File: src/rtl/carfield_apb_periph_decoder.sv
// carfield_apb_periph_decoder
// Registered APB demultiplexer for the Carfield peripheral window.
// It routes to CAN, the system timer, the advanced timer, the watchdog and the
// HyperBus config port.
//
// Each upstream setup phase is latched and decoded. The transfer is then
// re-issued downstream with a clean setup/access sequence, and the response is
// returned upstream for one cycle. Unmapped addresses and downstream stalls
// beyond TimeoutCycles access cycles produce an upstream error. The first such
// error is kept in a sticky log until err_clr_i.
//
// Ports:
//   clk_i, rst_i            clock, asynchronous active-high reset
//   s_*                     upstream APB completer port
//   m_psel_o                one-hot downstream select (index = peripheral)
//   m_penable_o, m_pwrite_o, m_paddr_o, m_pwdata_o, m_pstrb_o, m_pprot_o
//                           shared registered downstream request
//   m_pready_i, m_pslverr_i, m_prdata_i
//                           per-peripheral responses
//   err_clr_i               clears the sticky error log
//   err_valid_o, err_timeout_o, err_addr_o
//                           sticky error log (first error only)
module carfield_apb_periph_decoder #(
    parameter bit          CanEnable     = 1'b1,
    parameter int          NumSlv        = 5,
    parameter int          AddrWidth     = 32,
    parameter int          DataWidth     = 32,
    // Packed arrays: the rightmost element is index 0 (CAN).
    parameter logic [NumSlv-1:0][AddrWidth-1:0] SlvBase = {
        32'h2000_8000, 32'h2000_7000, 32'h2000_5000, 32'h2000_4000, 32'h2000_1000},
    parameter logic [NumSlv-1:0][AddrWidth-1:0] SlvSize = {NumSlv{32'h0000_1000}},
    parameter int          TimeoutCycles = 256
) (
    input  logic                               clk_i,
    input  logic                               rst_i,
    input  logic [AddrWidth-1:0]               s_paddr_i,
    input  logic                               s_psel_i,
    input  logic                               s_penable_i,
    input  logic                               s_pwrite_i,
    input  logic [DataWidth-1:0]               s_pwdata_i,
    input  logic [DataWidth/8-1:0]             s_pstrb_i,
    input  logic [2:0]                         s_pprot_i,
    output logic                               s_pready_o,
    output logic                               s_pslverr_o,
    output logic [DataWidth-1:0]               s_prdata_o,
    output logic [NumSlv-1:0]                  m_psel_o,
    output logic                               m_penable_o,
    output logic                               m_pwrite_o,
    output logic [AddrWidth-1:0]               m_paddr_o,
    output logic [DataWidth-1:0]               m_pwdata_o,
    output logic [DataWidth/8-1:0]             m_pstrb_o,
    output logic [2:0]                         m_pprot_o,
    input  logic [NumSlv-1:0]                  m_pready_i,
    input  logic [NumSlv-1:0]                  m_pslverr_i,
    input  logic [NumSlv-1:0][DataWidth-1:0]   m_prdata_i,
    input  logic                               err_clr_i,
    output logic                               err_valid_o,
    output logic                               err_timeout_o,
    output logic [AddrWidth-1:0]               err_addr_o
);

    localparam int IdxWidth = (NumSlv > 1) ? $clog2(NumSlv) : 1;
    localparam int CntWidth = $clog2(TimeoutCycles);

    typedef enum logic [2:0] {
        IDLE      = 3'd0,
        DN_SETUP  = 3'd1,
        DN_ACCESS = 3'd2,
        RESP      = 3'd3,
        ERR       = 3'd4
    } state_e;

    // Address decode: returns {hit, index}. The lowest matching index wins.
    // The compare is done one bit wider so base+size cannot wrap.
    function automatic logic [IdxWidth:0] decode(input logic [AddrWidth-1:0] addr);
        logic                hit;
        logic [IdxWidth-1:0] idx;
        hit = 1'b0;
        idx = '0;
        for (int i = 0; i < NumSlv; i++) begin
            if (!hit && (i != 0 || CanEnable) &&
                ({1'b0, addr} >= {1'b0, SlvBase[i]}) &&
                ({1'b0, addr} <  ({1'b0, SlvBase[i]} + {1'b0, SlvSize[i]}))) begin
                hit = 1'b1;
                idx = IdxWidth'(i);
            end
        end
        return {hit, idx};
    endfunction

    state_e                 state_q, state_d;
    logic [IdxWidth-1:0]    idx_q, idx_d;
    logic [CntWidth-1:0]    cnt_q, cnt_d;
    logic [AddrWidth-1:0]   addr_q, addr_d;
    logic [DataWidth-1:0]   wdata_q, wdata_d;
    logic [DataWidth/8-1:0] strb_q, strb_d;
    logic [2:0]             prot_q, prot_d;
    logic                   write_q, write_d;

    logic [NumSlv-1:0]      m_psel_q, m_psel_d;
    logic                   m_penable_q, m_penable_d;
    logic                   s_pready_q, s_pready_d;
    logic                   s_pslverr_q, s_pslverr_d;
    logic [DataWidth-1:0]   s_prdata_q, s_prdata_d;
    logic                   err_valid_q, err_valid_d;
    logic                   err_timeout_q, err_timeout_d;
    logic [AddrWidth-1:0]   err_addr_q, err_addr_d;

    logic [IdxWidth:0]      dec_s;
    logic                   timeout_s;

    assign dec_s = decode(s_paddr_i);

    // Next-state logic, request latching and access-phase timeout counter.
    always_comb begin
        state_d   = state_q;
        idx_d     = idx_q;
        cnt_d     = cnt_q;
        addr_d    = addr_q;
        wdata_d   = wdata_q;
        strb_d    = strb_q;
        prot_d    = prot_q;
        write_d   = write_q;
        timeout_s = 1'b0;
        case (state_q)
            IDLE: begin
                if (s_psel_i && !s_penable_i) begin
                    addr_d  = s_paddr_i;
                    wdata_d = s_pwdata_i;
                    strb_d  = s_pstrb_i;
                    prot_d  = s_pprot_i;
                    write_d = s_pwrite_i;
                    if (dec_s[IdxWidth]) begin
                        idx_d   = dec_s[IdxWidth-1:0];
                        state_d = DN_SETUP;
                    end else begin
                        state_d = ERR;
                    end
                end else begin
                    state_d = IDLE;
                end
            end
            DN_SETUP: begin
                cnt_d   = '0;
                state_d = DN_ACCESS;
            end
            DN_ACCESS: begin
                if (m_pready_i[idx_q]) begin
                    cnt_d   = '0;
                    state_d = RESP;
                end else if (cnt_q == CntWidth'(TimeoutCycles - 1)) begin
                    // The counter value marks the last allowed access cycle.
                    cnt_d     = '0;
                    timeout_s = 1'b1;
                    state_d   = ERR;
                end else begin
                    cnt_d = cnt_q + {{(CntWidth-1){1'b0}}, 1'b1};
                end
            end
            RESP: begin
                cnt_d   = '0;
                state_d = IDLE;
            end
            ERR: begin
                state_d = IDLE;
            end
            default: begin
                cnt_d   = '0;
                state_d = IDLE;
            end
        endcase
    end

    // Output values computed from the next state so every output is a flop.
    always_comb begin
        m_psel_d      = '0;
        m_penable_d   = 1'b0;
        s_pready_d    = 1'b0;
        s_pslverr_d   = 1'b0;
        s_prdata_d    = '0;
        err_valid_d   = err_valid_q;
        err_timeout_d = err_timeout_q;
        err_addr_d    = err_addr_q;
        if (state_d == DN_SETUP || state_d == DN_ACCESS) begin
            m_psel_d    = {{(NumSlv-1){1'b0}}, 1'b1} << idx_d;
            m_penable_d = (state_d == DN_ACCESS);
        end else if (state_d == RESP) begin
            s_pready_d  = 1'b1;
            s_pslverr_d = m_pslverr_i[idx_q];
            s_prdata_d  = write_q ? '0 : m_prdata_i[idx_q];
        end else if (state_d == ERR) begin
            s_pready_d  = 1'b1;
            s_pslverr_d = 1'b1;
        end else begin
            m_psel_d = '0;
        end
        // Only the first error is logged. A clear in the same cycle as a new
        // error lets the new error through.
        if (state_d == ERR && (!err_valid_q || err_clr_i)) begin
            err_valid_d   = 1'b1;
            err_timeout_d = timeout_s;
            err_addr_d    = addr_d;
        end else if (err_clr_i) begin
            err_valid_d   = 1'b0;
            err_timeout_d = 1'b0;
            err_addr_d    = '0;
        end else begin
            err_valid_d = err_valid_q;
        end
    end

    // FSM state, latched request and timeout counter.
    always_ff @(posedge clk_i or posedge rst_i) begin
        if (rst_i) begin
            state_q <= IDLE;
            idx_q   <= '0;
            cnt_q   <= '0;
            addr_q  <= '0;
            wdata_q <= '0;
            strb_q  <= '0;
            prot_q  <= '0;
            write_q <= 1'b0;
        end else begin
            state_q <= state_d;
            idx_q   <= idx_d;
            cnt_q   <= cnt_d;
            addr_q  <= addr_d;
            wdata_q <= wdata_d;
            strb_q  <= strb_d;
            prot_q  <= prot_d;
            write_q <= write_d;
        end
    end

    // Registered upstream response, downstream controls and error log.
    always_ff @(posedge clk_i or posedge rst_i) begin
        if (rst_i) begin
            m_psel_q      <= '0;
            m_penable_q   <= 1'b0;
            s_pready_q    <= 1'b0;
            s_pslverr_q   <= 1'b0;
            s_prdata_q    <= '0;
            err_valid_q   <= 1'b0;
            err_timeout_q <= 1'b0;
            err_addr_q    <= '0;
        end else begin
            m_psel_q      <= m_psel_d;
            m_penable_q   <= m_penable_d;
            s_pready_q    <= s_pready_d;
            s_pslverr_q   <= s_pslverr_d;
            s_prdata_q    <= s_prdata_d;
            err_valid_q   <= err_valid_d;
            err_timeout_q <= err_timeout_d;
            err_addr_q    <= err_addr_d;
        end
    end

    assign s_pready_o    = s_pready_q;
    assign s_pslverr_o   = s_pslverr_q;
    assign s_prdata_o    = s_prdata_q;
    assign m_psel_o      = m_psel_q;
    assign m_penable_o   = m_penable_q;
    assign m_pwrite_o    = write_q;
    assign m_paddr_o     = addr_q;
    assign m_pwdata_o    = wdata_q;
    assign m_pstrb_o     = strb_q;
    assign m_pprot_o     = prot_q;
    assign err_valid_o   = err_valid_q;
    assign err_timeout_o = err_timeout_q;
    assign err_addr_o    = err_addr_q;

endmodule

File: config.mk
export PLATFORM = ihp-sg13g2
export DESIGN_NAME = carfield_apb_periph_decoder
export DESIGN_NICKNAME = d
export VERILOG_FILES = /design/src/rtl/carfield_apb_periph_decoder.sv
export SDC_FILE = /design/constraint.sdc
export NUM_CORES = 1
export LEC_CHECK = 0
export BUFFER_PORTS_ARGS = -buffer_cell sg13g2_buf_2
export CAP_MARGIN = 10
export CORE_MARGIN = 35
export CORE_UTILIZATION = 43
export DETAILED_ROUTE_END_ITERATION = 10
export PLACE_DENSITY = 0.78
export SLEW_MARGIN = 20
export SYNTH_ARGS = -nofsm -noshare
export SYNTH_HDL_FRONTEND = slang
export SYNTH_SLANG_ARGS = --single-unit
export TNS_END_PERCENT = 10
File: constraint.sdc
create_clock -name clk_i -period 4 [get_ports clk_i]
set_clock_uncertainty 0.15 [all_clocks]
set_input_delay 1 -clock clk_i [delete_from_list [all_inputs] [get_ports clk_i]]
set_output_delay 1 -clock clk_i [all_outputs]
set_load 0.1 [all_outputs]
== After elaboration in Yosys (flattened, before gate mapping) ==
Cells that the tools add are included.

* Add/subtract/negate cells: 1
* $lt $le $gt $ge: 11
* Equality and inequality tests: 8
* Shift-type cells: 1
* Multiplexer cells: 46
* Reduce and logical (&&, ||, !) cells: 23

{| class="wikitable"
|+ Operators with widths
! kind !! count
|-
| $mux 32 || 8
|-
| $ge 32x30->1 const B || 5
|-
| $lt 32x30->1 const B || 5
|-
| $bmux 32 s3 || 1
|-
| $mux 3 || 8
|-
| $mux 1 || 20
|-
| $mux 8 || 2
|-
| $pmux 8 s2 || 1
|-
| $logic_and 1x1->1 || 11
|-
| $eq 3x2->1 const B || 3
|-
| $pmux 3 s3 || 1
|-
| $add 8x1->8 const B || 1
|-
| $eq 8x8->1 const B || 1
|-
| $bmux 1 s3 || 2
|-
| $eq 3x1->1 const B || 2
|-
| $eq 3x3->1 const B || 2
|-
| $logic_not 1->1 || 6
|-
| $mux 5 || 1
|-
| $shl 1x3->5 const A || 1
|-
| $lt 3x4->1 const B || 1
|-
| $mux 2 || 2
|-
| $logic_not 3->1 || 1
|-
| $logic_or 1x1->1 || 2
|-
| $reduce_and 2->1 || 1
|-
| 2 further kinds || 2
|}

* Flip-flop bits (word level): 160
* Word-level logic and storage cells: 106

== Longest topological paths before layout ==
Gate-level depths: netlist of run 1.

* Word-level depth: 26
* Depth in mapped cells: 10
* Mapped depth without buffers: 6

== Worst setup path after synthesis of run 1 ==
OpenSTA, ideal clock, no wires.

* Path kind: input port to flip-flop
* From: input s_paddr_i[22]
* To: register err_addr_q[0], in the netlist err_addr_o[0]
* Library setup time: 0.127 ns
* Arrival: 1.974 ns
* Required time: 3.723 ns
* Path slack: 1.749 ns
* Cell stages on the path: 8
* Path buffers: 2
* Path through: nor4_2 > nand4_1 > or2_2 > o21ai_1 > buf_1 > buf_2 > nand3_1 > o21ai_1

* Cells in the longest elaborated chain, start to end: 25

{| class="wikitable"
|+ RTL lines
! element !! RTL line !! text
|-
| start, declared || 36 || <nowiki>input logic [AddrWidth-1:0] s_paddr_i,</nowiki>
|-
| $ge 32x30->1 / $lt 32x30->1 (equally long branches) || 82, 83 ||
|-
| $logic_and 1x1->1 || 82 || <nowiki>({1'b0, addr} >= {1'b0, SlvBase[i]}) &&</nowiki>
|-
| $mux 1 || 81 || <nowiki>if (!hit && (i != 0 || CanEnable) &&</nowiki>
|-
| $logic_not 1->1 || 81 ||
|-
| $logic_and 1x1->1 || 81 ||
|-
| $logic_and 1x1->1 || 82 ||
|-
| $mux 1 || 81 ||
|-
| $logic_not 1->1 || 81 ||
|-
| [... 9 more ...] || - ||
|-
| $logic_and 1x1->1 || 82 ||
|-
| $mux 1 (*) || 81 ||
|-
| $mux 3 (*) || 133 || <nowiki>if (dec_s[IdxWidth]) begin</nowiki>
|-
| $mux 3 (*) || 127 || <nowiki>if (s_psel_i && !s_penable_i) begin</nowiki>
|-
| $pmux 3 s3 (*) || 125 || <nowiki>case (state_q)</nowiki>
|-
| $eq 3x3->1 (*) || 199 || <nowiki>if (state_d == ERR && (!err_valid_q || err_clr_i)) begin</nowiki>
|-
| $logic_and 1x1->1 (*) || 199 ||
|-
| $mux 32 / $reduce_bool 2->1 (equally long branches) || - ||
|-
| end signal, assigned || 254 || <nowiki>err_addr_q <= err_addr_d;</nowiki>
|-
| end, declared || 107 || <nowiki>logic [AddrWidth-1:0] err_addr_q, err_addr_d;</nowiki>
|}

Every way passes the cells marked *; elsewhere a longest branch is shown, timed or not.
A chain may end at the register's enable or synchronous reset.

== Worst setup path after layout of run 1 ==
* From: input s_paddr_i[22]
* To: register err_addr_q[4], in the netlist err_addr_o[4]

The elaborated chain is that of the path after synthesis.

==> flow_summary.rst, run 1 <==
.. list-table::
   :header-rows: 1

   * - Metric
     - Value
   * - Mean cell area of the mapped netlist
     - ~22 um^2
   * - Kind of start point of the critical path
     - primary input
   * - Number of max-slew violations in the final report
     - 0
   * - Sequential cell area in the final layout
     - 7840 um^2
   * - Standard-cell row count
     - 46
   * - # IOs
     - slightly below 400
   * - Metal2 Resource Use GR
     - between 20 and 25%
   * - Leak
     - 0.902 uW
   * - Clock edge transition at the registers on the reported setup and hold paths
     - roughly 0.02 ns
   * - Finished layout cell area
     - around 19,000 um^2
   * - Critical Path Sink Type
     - register
   * - Family with the most delay on the worst path
     - simple AND/OR/NAND/NOR gates
   * - Global routing Metal4 resource utilization
     - less than 1%
   * - Most numerous cell types in the synthesized netlist
     - 160 x sg13g2_dfrbpq_1, 73 x sg13g2_mux2_1, 51 x sg13g2_o21ai_1
   * - Via count of the first global-routing pass
     - between 6,000 and 7,000
   * - # placed instances
     - around 1,000
   * - First-pass GRT wire length
     - ~60,000 um
   * - Type of the setup path with the least slack
     - in -> reg
   * - Post-synthesis to final-layout area growth
     - 38.9%
   * - Largest area contributor in the synthesized netlist
     - sg13g2_dfrbpq_1
   * - Synth top area share
     - between 50 and 60%
   * - Violated checks
     - fanout limit
   * - Maximum VDD drop
     - between 5 and 6 mV
   * - Shortest period the worst path allows
     - 2.54 ns
   * - Number of different library cells in the post-synthesis netlist
     - 30
   * - Die span in x
     - 247 um
   * - Proportion of synthesized chip area in sequential cells
     - between 50% and 60%
   * - Antenna-violating nets left
     - 0
   * - Most area-consuming cells after synthesis
     - sg13g2_dfrbpq_1 58%, sg13g2_mux2_1 9.9%, sg13g2_mux4_1 9.4%, sg13g2_o21ai_1 3.4%, sg13g2_a22oi_1 3.1%
   * - RD Place Congestion
     - about 0.64
   * - Filler cell count in the final layout
     - about 1,600
   * - Port buffer count
     - slightly below 400
   * - Most used standard cell by instance count after synthesis
     - sg13g2_dfrbpq_1
   * - Fin. Hold Viols
     - 0
   * - Result of the run
     - finished, violations left
   * - GRT overflow
     - 0
   * - Setup-failing EPs final
     - 0
   * - Most instantiated flip-flop cell in the synthesis netlist
     - sg13g2_dfrbpq_1
   * - DRC violation count after routing
     - 0
   * - Post-Syn Nets
     - between 800 and 900
   * - Slowest stage cell on the critical path
     - sg13g2_nand4_1
   * - Power Dens Cells
     - roughly 400 nW/um^2
   * - PostCTS Resize Cnt
     - 0
   * - Area occupied by multi-input gates
     - roughly 5000 um^2
   * - Ordered list of cells on the worst path
     - buf_2 -> nor4_2 -> nand4_1 -> or2_2 -> o21ai_1 -> buf_1 -> buf_1 -> nand3_1 -> o21ai_1
   * - Routed via count
     - between 6,000 and 7,000
   * - Number of iterations in the first detailed-routing pass
     - 4
   * - Die height
     - 247 um
   * - Yosys Warn Count
     - 1
   * - Maximum achievable frequency
     - slightly below 400 MHz
   * - Effective utilization at floorplan
     - between 40% and 50%
   * - GR peak layer
     - Metal2
   * - Maximum number of buffers from clock root to sink
     - 3
   * - Number of max-fanout violations in the final report
     - 1
   * - CTS tree
     - done
   * - Via/cell ratio
     - slightly below 6
   * - Violation count after the first detailed-routing iteration
     - approximately 340
   * - CTS buffer count
     - 49
   * - CP Max Fanout
     - 8
   * - Total Routing Usage GR
     - under 10%
   * - Total cell area at the placement stage
     - ~17,000 um^2
   * - Sum of routed wire length over all layers
     - around 44,000 um
   * - Num tapcells
     - 0
   * - Die Area
     - about 61,000 um^2
   * - Postcts setup bufs
     - 0
   * - Number of antenna violations at the first check in global routing
     - 0
   * - Filler-free cell count of the finished design
     - 1,077
   * - Max-slew headroom at the worst pin
     - 84.6%
   * - Accumulated negative setup slack
     - 0 ns
   * - WP data required
     - a little over 4 ns
   * - Critical path's largest stage delay
     - between 0.2 and 0.3 ns
   * - Max-cap violation count
     - 0
   * - Total Nets Final
     - 1,326
   * - CTS sink cnt
     - between 150 and 200
   * - Largest net degree at the start of global routing
     - 17
   * - Total of flip-flops plus latches after synthesis
     - 160
   * - Average routed wire per standard cell
     - about 41 um
   * - Post-detail-place hpwl
     - 38,000 um
   * - Power after layout
     - approximately 7500 uW
   * - Metal3 layer usage reported by global route
     - 15.4%
   * - Worst skew pair latency
     - roughly 0.36 ns
   * - Cell at the root of the clock tree
     - sg13g2_buf_8
   * - Share of post-route cells with drive strength above 1
     - 41.7%
   * - Maximum level of the CTS H-tree
     - 5
   * - Setup repair after global routing missed its margin
     - no
   * - Syn Inst Count
     - approximately 610
   * - Critical Path AT
     - 2.63 ns
   * - Number of buffer and inverter stages on the critical path
     - 3
   * - Final cycle utilization of the critical path
     - between 60% and 70%
   * - Measured slew at the worst slew-check pin
     - 0.386 ns
   * - Floorplan core area
     - 30,700 um^2
   * - Worst hold-check slack
     - 0.140 ns
   * - Hold buffer count at cts
     - 0
   * - Area of the mapped netlist
     - between 10,000 and 15,000 um^2
   * - Number of antenna cells inserted
     - 0
   * - Worst hold path class
     - reg -> reg
## path summary, 6_finish.rpt
kind                               startpoint        endpoint  slack, ns  cells past startpoint
worst min register to register  err_addr_o[7]   err_addr_o[7]       0.14                      2
worst max register to register       idx_q[0]  err_addr_o[26]       1.53                     10
min in group asynchronous               rst_i   m_paddr_o[26]       0.74                      2
worst max-delay path            s_paddr_i[22]   err_addr_o[4]       1.46                      9
worst min-delay path            err_addr_o[7]   err_addr_o[7]       0.14                      2
max in group asynchronous               rst_i   m_pwdata_o[6]       2.02                      6
## report_power, final
part | switching (uW) | internal [uW]
clock | 513 | 1180
sequential | 168 | 2850
combinational | 2150 | 609
total | 2840 | 4640
## through the flow
step	setup WS [ns]	util, %
floorplan	1.25	-
global placement	1.21	55.9
detailed placement	1.08	55.9
CTS	1.44	60.8
global route	1.30	60.8
finish	1.46	60.8
## area by class of cell
type,count,area share [%]
Sequential cell,160,42.0
Multi-Input combinational cell,389,27.6
Timing Repair Buffer,472,22.2
Clock buffer,49,8.06
Inverter,7,0.214
## placed cells by master (no fill, tap or decap), types with 4 or more instances in the layout
cell type	Yosys	layout
sg13g2_o21ai_1	51	51
sg13g2_mux4_1	33	33
sg13g2_mux2_1	73	73
sg13g2_buf_2	19	393
sg13g2_or2_1	4	4
sg13g2_a21oi_1	7	7
sg13g2_a21o_1	4	4
sg13g2_nor2_1	50	50
sg13g2_nor3_1	6	6
sg13g2_buf_8	0	33
sg13g2_nand2_1	48	48
sg13g2_inv_1	7	6
sg13g2_dfrbpq_1	160	160
sg13g2_and2_1	9	9
sg13g2_buf_1	29	79
sg13g2_nor2b_1	5	5
sg13g2_nand3_1	41	41
sg13g2_a22oi_1	38	38
sg13g2_buf_16	0	16
## state kept, by name, indices dropped and copies added (netlist names)
name / flops
m_pwdata_o: 32
m_paddr_o: 32
m_psel_o: 5
state_q: 3
m_penable_o: 1
m_pprot_o: 3
m_pwrite_o: 1
s_prdata_o: 32
err_valid_o: 1
idx_q: 3
m_pstrb_o: 4
err_timeout_o: 1
s_pslverr_o: 1
cnt_q: 8
s_pready_o: 1
err_addr_o: 32
## worst reg2reg max path, delay by kind of cell, from the launching register on
| family | cells | stage delay, ns |
|---|---|---|
| buffers and inverters | 4 | 0.89 |
| DFF | 1 | 0.32 |
| muxes | 1 | 0.19 |
| and+or+nand+nor | 2 | 0.31 |
| AOI/OAI and AO/OA | 3 | 0.47 |
## kinds of logic after synthesis
| family | Yosys count | share of synthesized area (%) |
|---|---|---|
| buffers and inverters | 57 | 3.35 |
| xor gates and xnor gates | 1 | 0.108 |
| and+or+nand+nor | 179 | 11.3 |
| muxes | 107 | 19.4 |
| DFF | 160 | 58.3 |
| AOI/OAI and AO/OA | 102 | 7.58 |
## metal layers
layer / wire length (um) / vias up / part of all wire [%]
Metal1: - / 3311 / -
Metal4: 499 / 0 / 1.1
Metal3: 20700 / 73 / 47
Metal5: 0 / - / 0
Metal2: 22600 / 3011 / 52
No activity file was read; power rests on OpenSTA's default activity.
==> run 2: changes to the inputs <==
clock period = 2.25 ns   (was 4 ns; I/O delays follow)
==> run 2 against run 1 <==
Power up 78%. Cell area up 0.65%. Die area unchanged. Largest cell class unchanged. Critical path depth unchanged. Critical path type unchanged. The run still ends with fanout limit unresolved.
==> flow_summary.rst, run 2 (synthesis results as in run 1) <==
.. list-table::
   :header-rows: 1

   * - Metric
     - Value
   * - Max-slew headroom at the worst pin
     - between 80 and 90%
   * - Leak
     - 0.906 uW
   * - Final setup margin
     - just over 0.3 ns
   * - Number of antenna violations at the first check in global routing
     - 0
   * - Antenna-violating nets left
     - 0
   * - Worst skew pair latency
     - around 0.37 ns
   * - Die height
     - between 200 and 250 um
   * - Violated checks
     - fanout limit
   * - Post-detail-place hpwl
     - about 37,000 um
   * - Average routed wire per standard cell
     - between 30 and 40 um
   * - Maximum VDD drop
     - around 38 mV
   * - Seq pwr share
     - about two fifths
   * - Die Area
     - about 61,000 um^2
   * - Num tapcells
     - 0
   * - Commonest non-fill, non-tap cells in the layout
     - 402 x sg13g2_buf_2, 160 x sg13g2_dfrbpq_1, 84 x sg13g2_buf_1, 73 x sg13g2_mux2_1, 51 x sg13g2_o21ai_1
   * - Share of post-route cells with drive strength above 1
     - 42.0%
   * - Ordered list of cells on the worst path
     - buf_2 -> nor4_2 -> nand4_1 -> or2_2 -> o21ai_1 -> buf_1 -> buf_1 -> nand3_1 -> o21ai_1
   * - Kind of start point of the critical path
     - primary input
   * - CP Max Fanout
     - 8
   * - Filler-free cell count of the finished design
     - roughly 1,100
   * - CTS sink cnt
     - 160
   * - # IOs
     - approximately 390
   * - Post-synthesis to final-layout area growth
     - 39.8%
   * - Hold buffer count at cts
     - 0
   * - PostCTS Resize Cnt
     - 0
   * - Postcts setup bufs
     - 0
   * - Shortest period the worst path allows
     - 1.94 ns
   * - Port buffer count
     - 392
   * - Result of the run
     - finished, violations left
   * - Total Routing Usage GR
     - a little under a tenth
   * - Via/cell ratio
     - between 6 and 7
   * - CTS tree
     - done
   * - WP data required
     - 2.33 ns
   * - Fin. Hold Viols
     - 0
   * - Clock edge transition at the registers on the reported setup and hold paths
     - 0.03 ns
   * - Cell at the root of the clock tree
     - sg13g2_buf_8
   * - CTS buffer count
     - 49
   * - Sum of routed wire length over all layers
     - ~44,000 um
   * - Int Pwr
     - ~8300 uW
   * - Worst hold path class
     - reg -> reg
   * - Worst slack after detailed placement
     - -0.0736 ns
   * - Leading cell type in the layout, fill and taps excluded
     - sg13g2_buf_2
   * - Maximum level of the CTS H-tree
     - 5
   * - Effective utilization at floorplan
     - around 44%
   * - # placed instances
     - about 1,000
   * - Fraction of power consumed by combinational cells
     - approximately 37%
   * - Maximum number of buffers from clock root to sink
     - 3
   * - Max-cap violation count
     - 0
   * - Critical Path AT
     - 2.02 ns
   * - Number of iterations in the first detailed-routing pass
     - 5
   * - GRT overflow
     - 0
   * - Number of max-fanout violations in the final report
     - 1
   * - Violation count after the first detailed-routing iteration
     - 380
   * - Via count of the first global-routing pass
     - between 6,000 and 7,000
   * - Slowest stage cell on the critical path
     - sg13g2_nand4_1
   * - Setup repair after global routing missed its margin
     - no
   * - Total cell area at the placement stage
     - between 15,000 and 20,000 um^2
   * - Die span in x
     - around 250 um
   * - Total Nets Final
     - roughly 1,300
   * - Floorplan core area
     - 30,700 um^2
   * - RD Place Congestion
     - ~0.63
   * - Clock power frac
     - roughly 23%
   * - Maximum achievable frequency
     - a little over 500 MHz
   * - Final cycle utilization of the critical path
     - 86.2%
   * - Number of buffer and inverter stages on the critical path
     - 3
   * - Number of max-slew violations in the final report
     - 0
   * - Setup-failing EPs final
     - 0
   * - Psw
     - ~5100 uW
   * - Largest net degree at the start of global routing
     - 17
   * - Critical path's largest stage delay
     - 0.34 ns
   * - Switching portion of total power
     - a little under two fifths
   * - Routed via count
     - between 6,000 and 7,000
   * - Critical Path Sink Type
     - register
   * - Standard-cell row count
     - 46
   * - Type of the setup path with the least slack
     - in -> reg
   * - First-pass GRT wire length
     - between 50,000 and 60,000 um
   * - Family with the most delay on the worst path
     - simple AND/OR/NAND/NOR gates
   * - Number of antenna cells inserted
     - 0
   * - Finished layout cell area
     - approximately 19,000 um^2
   * - Measured slew at the worst slew-check pin
     - around 0.39 ns
   * - DRC violation count after routing
     - 0
   * - Power Dens Cells
     - between 700 and 800 nW/um^2
run 2: worst paths after layout:
check / slack [ns] / end / startpoint / depth (start not counted)
worst max register to register: 0.35 / err_addr_o[26] / state_q[1] / 8
max in group asynchronous: 1.12 / m_pstrb_o[1] / rst_i / 5
worst min register to register: 0.14 / err_addr_o[2] / err_addr_o[2] / 2
min in group asynchronous: 0.29 / err_valid_o / rst_i / 2
worst max-delay path: 0.31 / err_addr_o[0] / s_paddr_i[22] / 9
worst min-delay path: 0.14 / err_addr_o[2] / err_addr_o[2] / 2
run 2: final cells by class:
cell class	count	area, um^2
multi-input cells	389	5150
flip-flops and latches	160	7840
clock buffers	49	1500
inverters	7	43.5
fillers	1503	11900
repair buffers	486	4260
run 2: power by group through the flow:
stage                     Clock [uW]  Combinational, uW  Sequential (uW)
after global routing            3200               5120             5440
after global placement             0               4920             5380
final                           3030               4940             5370
after CTS                       3070               4970             5370
after detailed placement           0               4950             5390
after floorplan                    0                841             8260
run 2: tightest hold or removal path, cell delays in order (launching register included):
cell	delay [ns]
sg13g2_dfrbpq_1	0.17
sg13g2_nand3_1	0.04
sg13g2_o21ai_1	0.04
run 2: metal layers:
| layer | global-route usage, % | part of all wire (%) | routed length [um] | vias to the layer above |
|---|---|---|---|---|
| Metal5 | 0 | 0.028 | 12 | - |
| Metal4 | 0 | 1.2 | 535 | 4 |
| Metal3 | 15.4 | 47 | 20400 | 107 |
| Metal2 | 21.4 | 52 | 22600 | 3117 |
| Metal1 | - | - | - | 3342 |
run 2: metrics by stage:
step / power (uW) / TNS [ns] / hold slack, ns / util, %
floorplan: 9100 / 0 / 0.102 / -
global placement: 10300 / 0 / 0.130 / 56.3
detailed placement: 10300 / -1.31 / 0.132 / 56.3
CTS: 13400 / 0 / 0.140 / 61.2
global route: 13800 / 0 / 0.150 / 61.2
finish: 13300 / 0 / 0.138 / 61.2
==> run 3: changes to the inputs <==
ABC_AREA = 1   (was not set)
CORE_UTILIZATION = 44   (was 43)
HOLD_SLACK_MARGIN = 0.05   (was not set)
==> run 3 against run 2 <==
The run still ends with fanout limit unresolved. Cell count is 19% higher. Maximum frequency is 2.1% higher. Synthesized area is 8.2% higher. Largest power group unchanged. Clock power hardly changed. Highest routed layer unchanged. Combinational power is 1% higher. Synthesized cell count is 33% higher. Sequential power hardly changed.
==> flow_summary.rst, run 3 <==
.. list-table::
   :header-rows: 1

   * - Metric
     - Value
   * - Fraction of the mapped netlist area in simple logic gates
     - 18.5%
   * - Kind of start point of the critical path
     - register
   * - CP Max Fanout
     - 8
   * - Cell at the root of the clock tree
     - sg13g2_buf_8
   * - Most area-consuming cells after synthesis
     - sg13g2_dfrbpq_1 54%, sg13g2_a21oi_1 6.2%, sg13g2_mux2_1 5.7%, sg13g2_nand2_2 5.1%, sg13g2_nand2_1 4.5%
   * - Commonest non-fill, non-tap cells in the layout
     - 401 x sg13g2_buf_2, 160 x sg13g2_dfrbpq_1, 99 x sg13g2_a21oi_1, 98 x sg13g2_buf_1, 91 x sg13g2_nand2_1
   * - Maximum achievable frequency
     - between 500 and 600 MHz
   * - Die height
     - between 200 and 300 um
   * - Clock edge transition at the registers on the reported setup and hold paths
     - 0.03 ns
   * - GRT overflow
     - 0
   * - Average routed wire per standard cell
     - between 30 and 40 um
   * - Maximum level of the CTS H-tree
     - 5
   * - Proportion of synthesized chip area in sequential cells
     - 53.9%
   * - Effective utilization at floorplan
     - a little under half
   * - DRC violation count after routing
     - 0
   * - Number of antenna cells inserted
     - 0
   * - # IOs
     - 393
   * - Via count of the first global-routing pass
     - 7,804
   * - RD Place Congestion
     - 0.601
   * - Total Routing Usage GR
     - 9.36%
   * - Share of post-route cells with drive strength above 1
     - around 44%
   * - Accumulated negative setup slack
     - 0 ns
   * - Hold buffer count at cts
     - 0
   * - Post-synthesis compound-gate area fraction
     - 11.3%
   * - Largest net degree at the start of global routing
     - 17
   * - CTS buffer count
     - 49
   * - Number of max-fanout violations in the final report
     - 1
   * - Finished layout cell area
     - between 15,000 and 20,000 um^2
   * - Setup-failing EPs final
     - 0
   * - Violation count after the first detailed-routing iteration
     - 565
   * - Synth top area share
     - between 50% and 60%
   * - Via/cell ratio
     - 5.87
   * - Antenna-violating nets left
     - 0
   * - CTS tree
     - done
   * - Die span in x
     - approximately 250 um
   * - Most used standard cell by instance count after synthesis
     - sg13g2_dfrbpq_1
   * - Violated checks
     - fanout limit
   * - Num tapcells
     - 0
   * - Postcts setup bufs
     - 0
   * - Max-cap violation count
     - 0
   * - Worst skew pair latency
     - 0.37 ns
   * - Power Dens Cells
     - roughly 700 nW/um^2
   * - Fin. Hold Viols
     - 0
   * - Critical Path AT
     - about 2 ns
   * - Area of the mapped netlist
     - 14,500 um^2
   * - Post-Syn Nets
     - about 1,100
   * - Number of max-slew violations in the final report
     - 0
   * - Leading cell type in the layout, fill and taps excluded
     - sg13g2_buf_2
   * - Post-synthesis to final-layout area growth
     - 35.3%
   * - Number of different library cells in the post-synthesis netlist
     - 36
   * - Post-detail-place hpwl
     - approximately 40,000 um
   * - Parity-gate share of the synthesized area counting xor and xnor cells
     - 0.0999%
   * - Type of the setup path with the least slack
     - reg -> reg
   * - Maximum number of buffers from clock root to sink
     - 3
   * - Total Nets Final
     - approximately 1,600
   * - First-pass GRT wire length
     - 63,700 um
   * - PostCTS Resize Cnt
     - 0
   * - CTS sink cnt
     - 160
   * - Most instantiated flip-flop cell in the synthesis netlist
     - sg13g2_dfrbpq_1
   * - Routed via count
     - about 7,600
   * - Die Area
     - ~63,000 um^2
   * - Number of iterations in the first detailed-routing pass
     - 5
   * - Final cycle utilization of the critical path
     - a little over four fifths
   * - Max-slew headroom at the worst pin
     - just under 90%
   * - Result of the run
     - finished, violations left
   * - Shortest period the worst path allows
     - 1.90 ns
   * - Maximum VDD drop
     - approximately 7.4 mV
   * - Largest family of logic cells by synthesized area
     - simple AND/OR/NAND/NOR gates
   * - Worst hold path class
     - reg -> reg
   * - Floorplan core area
     - 32,200 um^2
   * - Multiplexer share of the synthesized area
     - 8.49%
   * - Yosys Warn Count
     - 1
   * - Mean cell area of the mapped netlist
     - approximately 18 um^2
   * - Sum of routed wire length over all layers
     - roughly 46,000 um
   * - Most numerous cell types in the synthesized netlist
     - 160 x sg13g2_dfrbpq_1, 99 x sg13g2_a21oi_1, 91 x sg13g2_nand2_1
   * - Syn Inst Count
     - 807
   * - Total of flip-flops plus latches after synthesis
     - 160
   * - Critical Path Sink Type
     - register
   * - WP data required
     - about 2.4 ns
   * - Port buffer count
     - a little under 400
   * - Number of antenna violations at the first check in global routing
     - 0
   * - Leak
     - between 0.9 and 1 uW
   * - Setup repair after global routing missed its margin
     - no
   * - Largest area contributor in the synthesized netlist
     - sg13g2_dfrbpq_1
   * - Measured slew at the worst slew-check pin
     - 0.271 ns
   * - Total cell area at the placement stage
     - roughly 18,000 um^2
   * - Standard-cell row count
     - 47
[run 3: final timing paths]
check / slack [ns] / to / cells after the start / startpoint
worst max-delay path: 0.35 / err_addr_o[25] / 13 / idx_q[1]
worst min-delay path: 0.15 / err_addr_o[19] / 2 / err_addr_o[19]
worst max register to register: 0.35 / err_addr_o[25] / 13 / idx_q[1]
worst min register to register: 0.15 / err_addr_o[19] / 2 / err_addr_o[19]
max in group asynchronous: 1.07 / m_pwdata_o[19] / 5 / rst_i
min in group asynchronous: 0.32 / m_paddr_o[5] / 2 / rst_i
[run 3: where the power goes]
part | internal [uW] | switching [uW]
sequential | 5100 | 277
combinational | 1110 | 3900
clock | 2110 | 930
total | 8310 | 5100
[run 3: critical path: stages (launching register included)]
cell and delay (ns):
sg13g2_dfrbpq_1 0.31, sg13g2_inv_2 0.14, sg13g2_nand3_1 0.08, sg13g2_o21ai_1 0.05
sg13g2_a22oi_1 0.17, sg13g2_and2_2 0.18, sg13g2_nand2b_2 0.08, sg13g2_nand2_2 0.05
sg13g2_nand2_2 0.12, sg13g2_buf_8 0.14, sg13g2_inv_16 0.03, sg13g2_buf_1 0.17
sg13g2_nand2_2 0.08, sg13g2_nand2_2 0.05
[run 3: layout make-up]
cell class	count	area (um^2)
fillers	1649	12600
inverters	55	350
multi-input cells	537	5590
repair buffers	501	4390
clock buffers	49	1500
flip-flops and latches	160	7840
[run 3: metal layers]
layer / track usage (%) / up-vias / wire length [um]
Metal1: - / 3851 / -
Metal2: 23.6 / 3581 / 24400
Metal3: 14.6 / 204 / 20400
Metal4: 0.116 / 2 / 1610
Metal5: 0 / - / 41
[run 3: metrics by stage]
stage | instances | power, uW | setup slack, ns | utilization, % | hold WS, ns
final | 1302 | 13400 | 0.351 | 61.0 | 0.148
after global routing | 1302 | 13800 | 0.235 | 61.0 | 0.159
after CTS | 1302 | 13500 | 0.380 | 61.0 | 0.149
after detailed placement | 1253 | 10400 | 0.0849 | 56.4 | 0.141
after global placement | 1253 | 10400 | 0.131 | 56.4 | 0.134
after floorplan | 807 | 9250 | 0.491 | - | 0.137
[run 3: cell families (layout without fill, tap and decap cells)]
kind of cell / Yosys count / in the layout
AO/OA/AOI/OAI: 170 / 170
XOR/XNOR: 1 / 1
buffers and inverters: 110 / 605
multiplexers: 66 / 66
flip-flops: 160 / 160
AND/OR/NAND/NOR: 300 / 300
